==> src/rtl/spi_frame_transmitter.sv <==
// spi_frame_transmitter
//
// Upstream stage of the SPI audio link. Parallel samples arrive through a
// valid/ready handshake and are buffered in a small FIFO. Each sample is then
// serialised MSB-first as one frame:
//   - cs is held low for FRAME_LEN clocks: DATA_W data bits, then zero padding;
//   - cs is then held high for at least GAP_CYCLES clocks.
// When samples are queued back to back, the next frame launches on the last
// gap edge, which gives a frame period of FRAME_LEN + GAP_CYCLES clocks.
//
// Ports:
//   s_clk        serial clock; all state updates on posedge
//   reset        asynchronous, active-low reset
//   in_valid     upstream sample valid
//   in_data      upstream sample (DATA_W bits)
//   in_ready     FIFO can accept a sample (not full)
//   cs           chip-select to the receiver, active-low
//   mosi         serial data to the receiver
//   busy         high whenever the frame FSM is not idle
//   frame_done   one-cycle pulse in the first cs-high clock after a frame
//   fifo_count   current FIFO occupancy
//   frames_sent  count of completed frames, wraps at 16 bits

module spi_frame_transmitter #(
    parameter int DATA_W     = 16,
    parameter int FRAME_LEN  = 35,
    parameter int GAP_CYCLES = 2,
    parameter int FIFO_DEPTH = 4
) (
    input  logic                        s_clk,
    input  logic                        reset,
    input  logic                        in_valid,
    input  logic [DATA_W-1:0]           in_data,
    output logic                        in_ready,
    output logic                        cs,
    output logic                        mosi,
    output logic                        busy,
    output logic                        frame_done,
    output logic [$clog2(FIFO_DEPTH):0] fifo_count,
    output logic [15:0]                 frames_sent
);

    localparam int AW = $clog2(FIFO_DEPTH);
    localparam int CW = $clog2(FRAME_LEN + GAP_CYCLES + 1);

    localparam logic [1:0] IDLE  = 2'd0;
    localparam logic [1:0] SHIFT = 2'd1;
    localparam logic [1:0] PAD   = 2'd2;
    localparam logic [1:0] GAP   = 2'd3;

    // Terminal values of the shared per-state cycle counter.
    localparam logic [CW-1:0] SHIFT_LAST = CW'(DATA_W - 1);
    localparam logic [CW-1:0] PAD_LAST   = CW'(FRAME_LEN - DATA_W - 1);
    localparam logic [CW-1:0] GAP_LAST   = CW'(GAP_CYCLES - 1);
    localparam logic [AW:0]   FULL_COUNT = (AW + 1)'(FIFO_DEPTH);
    localparam bit            HAS_PAD    = (FRAME_LEN > DATA_W);

    logic [1:0]        state;
    logic [CW-1:0]     cnt;
    logic [DATA_W-1:0] shreg;
    logic [DATA_W-1:0] mem [FIFO_DEPTH];
    logic [AW-1:0]     wr_ptr;
    logic [AW-1:0]     rd_ptr;
    logic [AW:0]       count_next;
    logic              push;
    logic              pop;
    logic              fifo_empty;
    logic              gap_end;
    logic              frame_end;

    assign fifo_empty = (fifo_count == '0);
    assign push       = in_valid && in_ready;
    assign gap_end    = (state == GAP) && (cnt == GAP_LAST);

    // A frame launches from IDLE, or on the last gap edge, whenever a sample
    // is already queued. The launch is the FIFO pop.
    assign pop = !fifo_empty && ((state == IDLE) || gap_end);

    // Without padding, the last SHIFT edge doubles as the frame-end edge.
    assign frame_end = HAS_PAD ? ((state == PAD) && (cnt == PAD_LAST))
                               : ((state == SHIFT) && (cnt == SHIFT_LAST));

    assign busy = (state != IDLE);

    // Occupancy after this edge. A push and a pop in the same cycle cancel.
    always_comb begin
        count_next = fifo_count;
        if (push && !pop) begin
            count_next = fifo_count + 1'b1;
        end else if (!push && pop) begin
            count_next = fifo_count - 1'b1;
        end
    end

    // FIFO pointers and occupancy. in_ready is registered from the
    // next-state occupancy, so it is exactly !full without a combinational
    // output path.
    always_ff @(posedge s_clk or negedge reset) begin
        if (!reset) begin
            wr_ptr     <= '0;
            rd_ptr     <= '0;
            fifo_count <= '0;
            in_ready   <= 1'b1;
        end else begin
            if (push) begin
                wr_ptr <= wr_ptr + 1'b1;
            end
            if (pop) begin
                rd_ptr <= rd_ptr + 1'b1;
            end
            fifo_count <= count_next;
            in_ready   <= (count_next != FULL_COUNT);
        end
    end

    // Sample storage. Contents need no reset because occupancy guards every read.
    always_ff @(posedge s_clk) begin
        if (push) begin
            mem[wr_ptr] <= in_data;
        end
    end

    // Frame FSM. The sample is copied into shreg at launch, so later FIFO
    // writes cannot disturb the frame in flight. mosi is taken from the top
    // of shreg before each shift.
    always_ff @(posedge s_clk or negedge reset) begin
        if (!reset) begin
            state       <= IDLE;
            cnt         <= '0;
            shreg       <= '0;
            cs          <= 1'b1;
            mosi        <= 1'b0;
            frame_done  <= 1'b0;
            frames_sent <= '0;
        end else begin
            frame_done <= 1'b0;
            if (pop) begin
                shreg <= mem[rd_ptr];
                mosi  <= mem[rd_ptr][DATA_W-1];
                cs    <= 1'b0;
                cnt   <= '0;
                state <= SHIFT;
            end else if (frame_end) begin
                cs          <= 1'b1;
                mosi        <= 1'b0;
                frame_done  <= 1'b1;
                frames_sent <= frames_sent + 1'b1;
                cnt         <= '0;
                state       <= GAP;
            end else begin
                case (state)
                    SHIFT: begin
                        if (cnt == SHIFT_LAST) begin
                            mosi  <= 1'b0;
                            cnt   <= '0;
                            state <= PAD;
                        end else begin
                            mosi  <= shreg[DATA_W-2];
                            shreg <= shreg << 1;
                            cnt   <= cnt + 1'b1;
                        end
                    end
                    PAD: begin
                        cnt <= cnt + 1'b1;
                    end
                    GAP: begin
                        // A gap end with a queued sample is handled by the pop branch.
                        if (gap_end) begin
                            cnt   <= '0;
                            state <= IDLE;
                        end else begin
                            cnt <= cnt + 1'b1;
                        end
                    end
                    default: begin
                    end
                endcase
            end
        end
    end

endmodule

==> config.mk <==
export PLATFORM = ihp-sg13g2
export DESIGN_NAME = spi_frame_transmitter
export DESIGN_NICKNAME = d
export VERILOG_FILES = /design/src/rtl/spi_frame_transmitter.sv
export SDC_FILE = /design/constraint.sdc
export NUM_CORES = 1
export LEC_CHECK = 0
export BUFFER_PORTS_ARGS = -buffer_cell sg13g2_buf_1
export CAP_MARGIN = 20
export CORE_ASPECT_RATIO = 0.6
export CORE_MARGIN = 24
export CORE_UTILIZATION = 50
export CTS_CLUSTER_SIZE = 6
export DETAILED_ROUTE_END_ITERATION = 8
export PLACE_DENSITY = 0.71
export SETUP_SLACK_MARGIN = 0.4
export SYNTH_ARGS = -nofsm -noshare
export SYNTH_HDL_FRONTEND = slang
export SYNTH_SLANG_ARGS = --single-unit
==> constraint.sdc <==
create_clock -name s_clk -period 3.2 [get_ports s_clk]
set_input_delay 0.48 -clock s_clk [delete_from_list [all_inputs] [get_ports s_clk]]
set_output_delay 0.48 -clock s_clk [all_outputs]
set_load 0.02 [all_outputs]
Word level (Yosys, flattened, before mapping)
Memories as Yosys holds them, arrays and structs flattened. Cells that the tools add are included.

Add/sub/neg operators: 6. Multipliers: 0. Div/mod/pow operators: 0. Magnitude comparators: 0. Eq/ne operators: 11. Shifts and indexed selects: 0. Muxes and demuxes: 26. Bitwise operators: 1. Reductions and logical operators: 21.

Operators with widths (number): 15-bit 2-to-1 mux (4); 6-bit 2-to-1 mux (4); 6-bit case mux with 3 select lines (1); 16-bit by 1-bit adder with 16-bit output, second input constant (1); 1-bit 2-to-1 mux (10); 2-bit 2-to-1 mux (4); 6-bit by 1-bit adder with 6-bit output, second input constant (1); 6-bit by 1-bit equality test with 1-bit output, second input constant (1); 6-bit by 4-bit equality test with 1-bit output, second input constant (1); 6-bit by 5-bit equality test with 1-bit output, second input constant (1); 1-bit logical AND (6); 3-bit 2-to-1 mux (2); 3-bit AND reduction (2); 2-bit nonzero test (3); 5-bit nonzero test (1); 2-bit by 1-bit adder with 2-bit output, second input constant (2); 2-bit equality test, second input constant (2); 2-bit inequality test, second input constant (2); 4-bit by 3-bit inequality test with 1-bit output, second input constant (1); 4-bit inequality test, second input constant (1); 2-bit case mux with 2 select lines (1); 4-bit nonzero test (1); 3-bit by 1-bit adder with 3-bit output, second input constant (1); 1-bit logical NOT (3); 9 further kinds (9).

Flip-flop bits (word level): 50. Bits in latches: 0. Bits in writable memories: 64. Memory bits (read-only): 0. Input bits: 19. Output and inout port bits: 24. Memories: 1.

Memory list: mem (words 4, bits a word 16, rd ports 1, clocked after memory_dff 0, write ports 1, line 61) `logic [DATA_W-1:0] mem [FIFO_DEPTH];`.

Longest topological paths before layout
Gate-level depths: netlist (run 1).

Word-level depth: 8. Gate-level depth with buffers: 9. Depth with buffers taken out: 6.

Worst setup path after synthesis (run 1)
OpenSTA, ideal clock, no wires.

Path kind: input -> register. Start: input port in_valid. End: memory mem[3][10]. Arrival: 1236 ps. Slack: 1843 ps. Stages on the path: 6. Path through: nor2b_2 -> nand2_1 -> nor2_1 -> buf_2 -> buf_2 -> mux2_1.

Word-level cells in the longest chain between the ends: 3.

Ends and longest elaborated chain: from (decl) (line 32) `input logic in_valid,`; 1-bit logical AND (line 72) `assign push = in_valid && in_ready;`; 1-bit 2-to-1 mux (line 118) `if (push) begin`; 1-bit 2-to-1 mux (not written as such) (line 119) `mem[wr_ptr] <= in_data;`; to (decl) (line 61).

No other way between the ends.

Worst setup path in the final report (run 1)
Start: register state[1]. End: register frames_sent[14].

Word-level cells in the longest chain between the ends: 6. Elaborated cells between the ends (all ways): 9. Those cells by class: 2 x eq/ne; 1 x bitwise; 6 x reduce/logical.

Ends and longest elaborated chain: from (decl) (line 58) `logic [1:0] state;`; from (signal assigned) (line 128) `state <= IDLE;`; from (signal assigned) (line 142) `state <= SHIFT;`; from (signal assigned) (line 149) `state <= GAP;`; 2-bit equality test (line 73) `assign gap_end = (state == GAP) && (cnt == GAP_LAST);`; 1-bit logical AND (line 73); 1-bit logical OR (line 77) `assign pop = !fifo_empty && ((state == IDLE) || gap_end);`; 1-bit logical AND (line 77); 1-bit NOT (no source line); 2-bit AND reduction (no source line) (*); to (signal assigned) (line 147) `frames_sent <= frames_sent + 1'b1;`; to (decl) (line 40) `output logic [15:0] frames_sent`.

Mark *: on every way between the ends. The rest lies on a longest branch, timed or not. A chain may end at the register's enable or synchronous reset.

==> run summary, run 1 <==
Design area: 11900 um2
Max-Cap Viols: 0
Post-Syn Area per Cell: 25.1 um2
Tmin final: 1.73 ns
Failing checks: max-fanout violations
Seq/Total Area, Yosys: 0.571
Clock Latency Late Sink: 0.36 ns
Seq cells post-synth: 114
Yosys top cell by area: dfrbpq_1
Die Wd: 229 um
Setup TNS: 0 ns
# port buffers: 42
Nets: 563
Clk sinks: 114
Leak Pwr: 549 nW
WL final: 16200 um
GPL Wtd Cong: 0.444
Die Height: 156 um
# IOs: 43
Core Region: 19100 um2
Post-DP Area: 10300 um2
Highest Clock Rate: 577 MHz
Final hold viol count: 0
Slew HR: 0.769
Well Taps: 0
Post-synthesis cell area: 9780 um2
Place WS: 1.43 ns
Worst path required time: 3.43 ns
Crit path kind: flop to flop
Layout area overhead: 21.7%
Drt drc: 0
DRT iter0 DRCs: 202
Antenna Nets Post-Route: 0
Num rows: 28
Post_cts resized: 0
Commonest cells post-synth: dfrbpq_1, mux2_1, xnor2_1
Status: finished with violations
Clock Pin Slew Worst Setup and Hold Paths: 0.02 ns
Avg WL per Cell: 29.1 um
RSZ-0062 raised after global routing: no
Share of the synthesized area in the top cell type: 0.571
Share of cells above drive strength 1: 0.129
H-tree levels: 5
HPWL Detailed: 11400 um
CTS tree: built
Slew of the pin with the lowest slew margin: 0.580 ns
Pins over their fanout limit: 1
Critical path fanouts, max: 8
Root buffer cell: buf_8
Worst setup margin: 1.47 ns
Initial Utilization: 0.512
Overflow after GRT: 0
Top cells by area, synth: dfrbpq_1, mux2_1, mux4_1
Antenna cell count: 0
Vias per Instance: 6.04
Worst hold path type: flop to flop
Initial antenna violation count: 0
First-pass GRT wire length: 25600 um
Via count: 3360
Most common cell in the netlist: dfrbpq_1
Slew Limit Fails: 0
Hold-fix buffers, CTS: 0
Vias in the first global route: 3659
Post-CTS setup buffer count: 0
Bufs on Longest Clock Path: 3
Arr. time, crit path: 1.96 ns
Synth cell types: 42
DR pass1 iterations: 4
Die ar.: 35700 um2
Final setup skew: 0.00489 ns
Overall Global Routing Usage: 0.0635
CTS buffer count: 49
Main synth FF type: dfrbpq_1
Final setup fails: 0
Pin count of the biggest net entering global routing: 17
Tcrit/Tclk final: 0.542
Max VDD drop: 8.09 mV
Synth Instances: 390
Critical Path Source Type: flop
Pwr Density: 545 nW/um2
CP Capture Type: flop
Synth warn: 1
-- flip-flops by register name, summed over array words and instances (netlist names), 2 cells and up --
signal       cells
state            2
fifo_count       3
mem             64
wr_ptr           2
cnt              6
rd_ptr           2
frames_sent     16
shreg           15
-- cells in the final DEF (no fill, tap or decap), types with 2 or more instances in the layout --
cell / netlist / layout
a21o_1: 3 / 3
buf_8: 7 / 33
nor4_1: 2 / 2
mux2_2: 9 / 9
mux2_1: 84 / 84
dfrbpq_1: 114 / 114
a221oi_1: 2 / 2
xnor2_1: 18 / 18
xor2_1: 8 / 8
nor2b_1: 3 / 3
nor2_1: 15 / 15
and4_1: 3 / 3
o21ai_1: 7 / 7
nand2_1: 15 / 15
buf_16: 0 / 16
tiehi: 1 / 64
nand3_1: 6 / 6
inv_1: 10 / 24
nand4_1: 7 / 7
nor3_1: 6 / 6
mux4_1: 16 / 16
and3_1: 2 / 2
a21oi_1: 4 / 4
and2_1: 6 / 6
nand2b_2: 2 / 2
nor4_2: 4 / 4
buf_1: 1 / 67
nand2b_1: 4 / 4
-- report_power, final --
group,internal (mW),switching [mW]
logic,0.860,0.551
registers,2.75,0.255
clock network,1.49,0.584
total,5.10,1.39
-- through the flow --
step / hold slack, ns / total power, mW / util / instances
after floorplan: 0.272 / 4.20 / - / 453
after global placement: 0.268 / 4.38 / 0.541 / 493
after detailed placement: 0.273 / 4.42 / 0.541 / 493
after CTS: 0.279 / 6.52 / 0.623 / 556
after global routing: 0.288 / 6.78 / 0.623 / 556
final: 0.276 / 6.49 / 0.623 / 556
-- routing by layer --
layer	routed length, um	global-route usage	vias to the layer above
Metal5	0	0	-
Metal3	7800	0.112	57
Metal1	-	-	1752
Metal4	279	0.000375	0
Metal2	8120	0.145	1551
-- worst paths after layout --
path | from | end | cells past startpoint | slack (ns)
min in group asynchronous | reset | frames_sent[13] | 1 | 0.36
setup / recovery | state[1] | frames_sent[14] | 6 | 1.47
max in group asynchronous | reset | shreg[4] | 4 | 2.09
hold reg to reg | frames_sent[15] | frames_sent[15] | 1 | 0.28
hold / removal | frames_sent[15] | frames_sent[15] | 1 | 0.28
setup reg to reg | state[1] | frames_sent[14] | 6 | 1.47
-- cell families after synthesis --
kind of cell,count (synthesis),synth area share
buf+inv,39,0.0490
mux,109,0.236
compound gates,18,0.0197
xor+xnor,26,0.0386
other cells,1,0.000742
flops,114,0.571
simple gates,83,0.0848
-- area by class of cell --
| type | instances | area [um2] |
|---|---|---|
| clock buffer | 49 | 1500 |
| clock inverter | 14 | 76.2 |
| fill | 879 | 7190 |
| inverter | 12 | 79.8 |
| multi-input combinational | 236 | 3710 |
| sequential | 114 | 5580 |
| tie | 64 | 464 |
| timing repair buffer | 67 | 486 |
-- critical path: stages, from the launching register on --
cell and delay, ns:
dfrbpq_1 0.25, nor2b_1 0.14, nand4_1 0.50, inv_8 0.10
nand4_1 0.31, nor3_1 0.18, xnor2_1 0.13
Power figures use the tool's default switching activity.
==> run 2, diff against run 1 <==
Clock period 3.2 ns to 1.6 ns, I/O delays scaled along.
==> run summary, run 2 (synthesis results as in run 1) <==
Clock Pin Slew Worst Setup and Hold Paths: 0.02 ns (about the same)
Critical Path Source Type: flop
Worst path required time: 1.84 ns (-1.59 ns)
Final setup fails: 0 (unchanged)
Failing checks: max-fanout violations
Largest reg by FF count: mem
Slew HR: 0.901 (+0.133)
GPL Wtd Cong: 0.445 (+0.20%)
CP Capture Type: flop
# IOs: 43 (unchanged)
Leak Pwr: 517 nW (-5.9%)
DRT iter0 DRCs: 250 (+24%)
WP buf/inv: 3 (+2)
Pins over their fanout limit: 1 (unchanged)
CTS buffer count: 49 (unchanged)
Worst hold path type: input pin to flop
Pin count of the biggest net entering global routing: 17 (unchanged)
Arr. time, crit path: 1.52 ns (-0.44 ns)
HPWL Detailed: 11500 um (+0.61%)
Crit path max-delay family: simple AND/OR/NAND/NOR gates
Slew of the pin with the lowest slew margin: 0.247 ns (-0.333 ns)
Via count: 3691 (+9.9%)
Most used cell, CP: buf_8
Final hold viol count: 0 (unchanged)
RSZ-0062 raised after global routing: yes
Max-Cap Viols: 0 (unchanged)
Drt drc: 0 (unchanged)
Setup TNS: 0 ns (unchanged)
Die Wd: 229 um (unchanged)
Clock Latency Late Sink: 0.36 ns (about the same)
Well Taps: 0 (unchanged)
CTS tree: built
Overall Global Routing Usage: 0.0651 (+0.00161)
H-tree levels: 5 (unchanged)
Max VDD drop: 12.8 mV (+58%)
Initial antenna violation count: 0 (unchanged)
# port buffers: 42 (unchanged)
Tcrit/Tclk final: 0.797 (+0.255)
Initial Utilization: 0.512 (unchanged)
Root buffer cell: buf_8
Bufs on Longest Clock Path: 3 (unchanged)
Clk sinks: 114 (unchanged)
Overflow after GRT: 0 (unchanged)
Avg WL per Cell: 29.1 um (about the same)
Slowest CP cell: or4_2
Antenna cell count: 0 (unchanged)
R2r setup slk: 0.33 ns (-1.14 ns)
Highest-count cells in the layout ignoring fill and taps: dfrbpq_1, buf_1, mux2_1, tiehi, buf_8
Vias per Instance: 6.02 (-0.36%)
Critical path fanouts, max: 7 (-1)
Layout area overhead: 31.5%
Tmin final: 1.27 ns (-0.458 ns)
Crit path kind: flop to flop
First-pass GRT wire length: 26200 um (+2.1%)
Final core occ: 0.674 (+0.0502)
Core Region: 19100 um2 (unchanged)
Top Registers: mem x64, frames_sent x16, shreg x15
Pwr Density: 1070 nW/um2 (+95%)
Antenna Nets Post-Route: 0 (unchanged)
WL final: 17900 um (+10%)
Most common cell after layout, fill and taps aside: dfrbpq_1
Worst path max stage delay: 0.28 ns (-0.22 ns)
Max reg flops: 64 (unchanged)
Final setup skew: 0.00555 ns (+0.000663 ns)
Highest Clock Rate: 784 MHz (+36%)
Vias in the first global route: 3720 (+1.7%)
Nets: 620 (+10%)
Cells along the critical path: or2_2, or4_2, a21oi_2, buf_8, buf_8, buf_16, mux2_1
Share of cells above drive strength 1: 0.209 (+0.0793)
Status: finished with violations
Num rows: 28 (unchanged)
DR pass1 iterations: 4 (unchanged)
Die Height: 156 um (unchanged)
Die ar.: 35700 um2 (unchanged)
Slew Limit Fails: 0 (unchanged)
## run 2: changes by cell type in the layout (fill, tap and decap cells not counted), sizes merged
cell | before | now
buf | 116 | 173
## run 2: what timing repair did
item	in CTS	in global routing
hold buffers	0	0
gates resized for setup	26	37
endpoints found under the setup margin	59	59
setup buffers	16	29
hold endpoints to repair	0	0
pin swaps	6	22
## run 2: metrics by stage
stage,power [mW],cells,hold slack (ns),cell area [um2],setup slack [ns]
2_1_floorplan,8.41,453,0.272,10200,0.410
4_1_cts,13.3,584,0.0721,12300,0.346
6_report,13.7,613,0.106,12900,0.325
3_3_place_gp,8.81,505,0.266,10500,0.218
5_1_grt,14.3,613,0.0735,12900,0.242
3_5_place_dp,8.91,505,0.270,10500,0.185
## run 2: routing by layer
layer,routed length [um],global-route usage,vias to the layer above
Metal5,0,0,-
Metal4,607,0,0
Metal3,7520,0.101,96
Metal2,9740,0.167,1721
Metal1,-,-,1874
## run 2: final timing paths
path | startpoint | to | cells past startpoint
min | in_data[0] | mem[3][0] | 2
max in group asynchronous | reset | frames_sent[6] | 3
min in group asynchronous | reset | cnt[0] | 1
min reg2reg | frames_sent[15] | frames_sent[15] | 1
max reg2reg | cnt[5] | shreg[10] | 7
max | cnt[5] | shreg[10] | 7
## run 2: power by group
group          switching (mW)  internal, mW
sequential              0.520          5.52
clock                    1.17          2.98
combinational            1.28          2.24
total                    2.97          10.7
## run 2: area by class of cell
type	count	area [um2]
fill	788	6230
sequential	114	5600
multi-input combinational	236	3790
clock buffer	49	1500
timing repair buffer	124	1350
tie	64	464
inverter	12	79.8
clock inverter	14	76.2
==> run 3, diff against run 2 <==
Settings changed: ABC_AREA from default to 1.
Clock period 1.6 ns to 1.2 ns, I/O delays scaled along.
==> run summary, run 3 <==
Drt drc: 0 (unchanged)
Avg WL per Cell: 32.8 um (+12%)
Failing checks: max-fanout violations, negative setup slack
Worst path required time: 1.44 ns (-0.40 ns)
Max VDD drop: 20.8 mV (+62%)
Clock Latency Late Sink: 0.38 ns (+0.02 ns)
Main synth FF type: dfrbpq_1
Antenna cell count: 0 (unchanged)
Core Region: 18300 um2 (-4.3%)
Arr. time, crit path: 1.68 ns (+0.16 ns)
R2r setup slk: -0.25 ns (-0.57 ns)
Commonest cells post-synth: nand2_1, dfrbpq_1, o21ai_1
Switching fraction of total power: 0.295 (+0.0784)
Bufs on Longest Clock Path: 3 (unchanged)
WL final: 30600 um (+71%)
Tmin final: 1.45 ns (+0.171 ns)
Synth Instances: 603 (+55%)
Main combinational cell family by area after synthesis: simple AND/OR/NAND/NOR gates
Post-Syn Area per Cell: 16.0 um2 (-36%)
Complex-gate fraction of the synthesized area: 0.134 (+0.114)
Clk sinks: 114 (unchanged)
Crit path kind: flop to flop
# IOs: 43 (unchanged)
# port buffers: 42 (unchanged)
Worst setup margin: -0.246 ns (-0.571 ns)
Final setup skew: 0.0137 ns (+0.00816 ns)
Overall Global Routing Usage: 0.0977 (+0.0326)
Max reg flops: 64 (unchanged)
Worst hold slack: 0.0411 ns (-0.0649 ns)
Antenna Nets Post-Route: 0 (unchanged)
Num rows: 27 (-3.6%)
Largest reg by FF count: mem
Setup TNS: -6.88 ns (-6.88 ns)
Final setup fails: 44 (+44)
NetSw: 6.06 mW (+100%)
Die Height: 156 um (-0.48%)
Leak Pwr: 370 nW (-28%)
Overflow after GRT: 0 (unchanged)
Initial Utilization: 0.528 (+0.0158)
DRT iter0 DRCs: 603 (+140%)
Layout area overhead: 60.7%
Max-Cap Viols: 0 (unchanged)
Die ar.: 35400 um2 (-1.0%)
CP Launch Point: cnt[3]
Vias in the first global route: 5466 (+47%)
Seq cells post-synth: 114 (unchanged)
End of the worst register-to-register path: shreg[13]
Simple-gate share of the synthesized area: 0.198 (+0.113)
Post-layout total power: 20.5 mW (+50%)
Worst hold path type: input pin to flop
Status: finished with violations
Pins over their fanout limit: 1 (unchanged)
Worst Reg-to-Reg Cells: 11 (+4)
Clk pwr share: 0.278 (-0.025)
Via count: 5944 (+61%)
Final hold viol count: 0 (unchanged)
Slew HR: 0.888 (-0.0132)
Post-synthesis cell area: 9650 um2 (-1.4%)
P_int: 14.5 mW (+35%)
Worst R2R Start: cnt[3]
CTS buffer count: 49 (unchanged)
Vias per Instance: 6.36 (+5.7%)
GPL Wtd Cong: 0.462 (+3.7%)
Share of cells above drive strength 1: 0.321 (+0.112)
Combinational power share: 0.335 (+0.078)
Synth cell types: 31 (-26%)
Highest-count cells in the layout ignoring fill and taps: buf_1, o21ai_1, nand2_1, dfrbpq_1, buf_8
Seq pwr share: 0.387 (-0.053)
Share of the synthesized area in the top cell type: 0.579 (+0.00805)
Well Taps: 0 (unchanged)
Die Wd: 227 um (-0.55%)
HPWL Detailed: 13600 um (+19%)
H-tree levels: 5 (unchanged)
Critical path fanouts, max: 5 (-2)
Highest Clock Rate: 692 MHz (-12%)
Initial antenna violation count: 0 (unchanged)
Top Registers: mem x64, frames_sent x16, shreg x15
XOR/XNOR Fraction of Synth Area: 0.0256 (-0.0130)
Post-synthesis mux area share: 0 (-0.236)
DR pass1 iterations: 5 (+1)
Pwr Density: 1330 nW/um2 (+24%)
CP Capture Type: flop
Worst setup path end: shreg[13]
Clock Pin Slew Worst Setup and Hold Paths: 0.02 ns (about the same)
Hold-fix buffers, CTS: 0 (unchanged)
Critical Path Source Type: flop
Hold path startpoint: in_data[5]
Top cells by area, synth: dfrbpq_1, o21ai_1, nand2_1
Synth warn: 1 (unchanged)
RSZ-0062 raised after global routing: yes
First-pass GRT wire length: 39300 um (+50%)
Tcrit/Tclk final: 1.20 (+0.408)
Nets: 941 (+52%)
Most common cell in the netlist: nand2_1
Pin count of the biggest net entering global routing: 17 (unchanged)
Seq/Total Area, Yosys: 0.579 (+0.00805)
Root buffer cell: buf_8
CTS tree: built
Filler cell count: 505 (-36%)
Slew of the pin with the lowest slew margin: 0.280 ns (+0.0330 ns)
Slew Limit Fails: 0 (unchanged)
Most common cell after layout, fill and taps aside: buf_1
Yosys top cell by area: dfrbpq_1
-- run 3: changes by cell type after synthesis, moves of 19 or more --
cell and change:
nand2_1 +122, o21ai_1 +103, mux2_1 -84, inv_1 +51, nand3_1 +26, a21oi_1 +21
nor2_1 +19
-- run 3: timing repair --
action | 4_1_cts | 5_1_grt
setup buffers | 76 | 44
setup endpoints to repair | 134 | 137
gates resized for setup | 203 | 72
pin swaps | 35 | 39
-- run 3: how the worst min path moves through the flow --
stage | to | cells past startpoint | slack, ns
floorplan | mem[2][2] | 2 | 0.27
detailed placement | mem[0][9] | 2 | 0.28
CTS | mem[1][3] | 3 | 0.03
finish | mem[3][5] | 3 | 0.04
global placement | mem[0][12] | 2 | 0.28
global route | mem[2][3] | 3 | 0.03
-- run 3: worst max-delay path: stages (launching register included) --
cell and delay, ns:
dfrbpq_2 0.18, inv_2 0.04, nand2_2 0.08, nor4_2 0.21, nand2b_2 0.13, a21oi_2 0.18
buf_1 0.13, nor2_2 0.05, buf_8 0.10, buf_16 0.08, nand2_2 0.04, nand3_1 0.09
-- run 3: cell type report --
cell class	count	area (um2)	share of cell area
tie cells	64	464	0.0300
inverters	65	410	0.0265
clock inverters	14	76.2	0.00492
clock buffers	49	1500	0.0971
repair buffers	234	3650	0.236
multi-input cells	394	3750	0.242
flip-flops and latches	114	5640	0.364
-- run 3: power by group through the flow --
stage	Sequential, mW	Combinational, mW	Clock (mW)
after floorplan	7.66	2.82	0
after global placement	7.73	3.60	0
after detailed placement	7.78	3.74	0
after CTS	7.80	5.31	5.58
after global routing	8.05	7.32	5.92
final	7.95	6.89	5.70
-- run 3: cells by family (layout without fill, tap and decap cells) --
logic type,after synthesis,in the layout
DFF,114,114
and+or+nand+nor,237,237
other,1,64
buffers and inverters,94,362
xor gates and xnor gates,17,17
AOI/OAI and AO/OA,140,140
-- run 3: stage by stage --
step	worst slack, ns	utilization	cell area (um2)	instances
after floorplan	0.0276	-	10500	666
after global placement	-0.0424	0.600	11000	751
after detailed placement	-0.108	0.600	11000	751
after CTS	-0.00786	0.804	14700	890
after global routing	-0.341	0.848	15500	934
final	-0.246	0.848	15500	934
-- run 3: per-layer routing --
layer / global-route usage / wire (um) / up-vias
Metal1: - / - / 2649
Metal4: 0.0107 / 3770 / 12
Metal5: 0 / 72 / -
Metal2: 0.258 / 15200 / 2794
Metal3: 0.138 / 11600 / 489
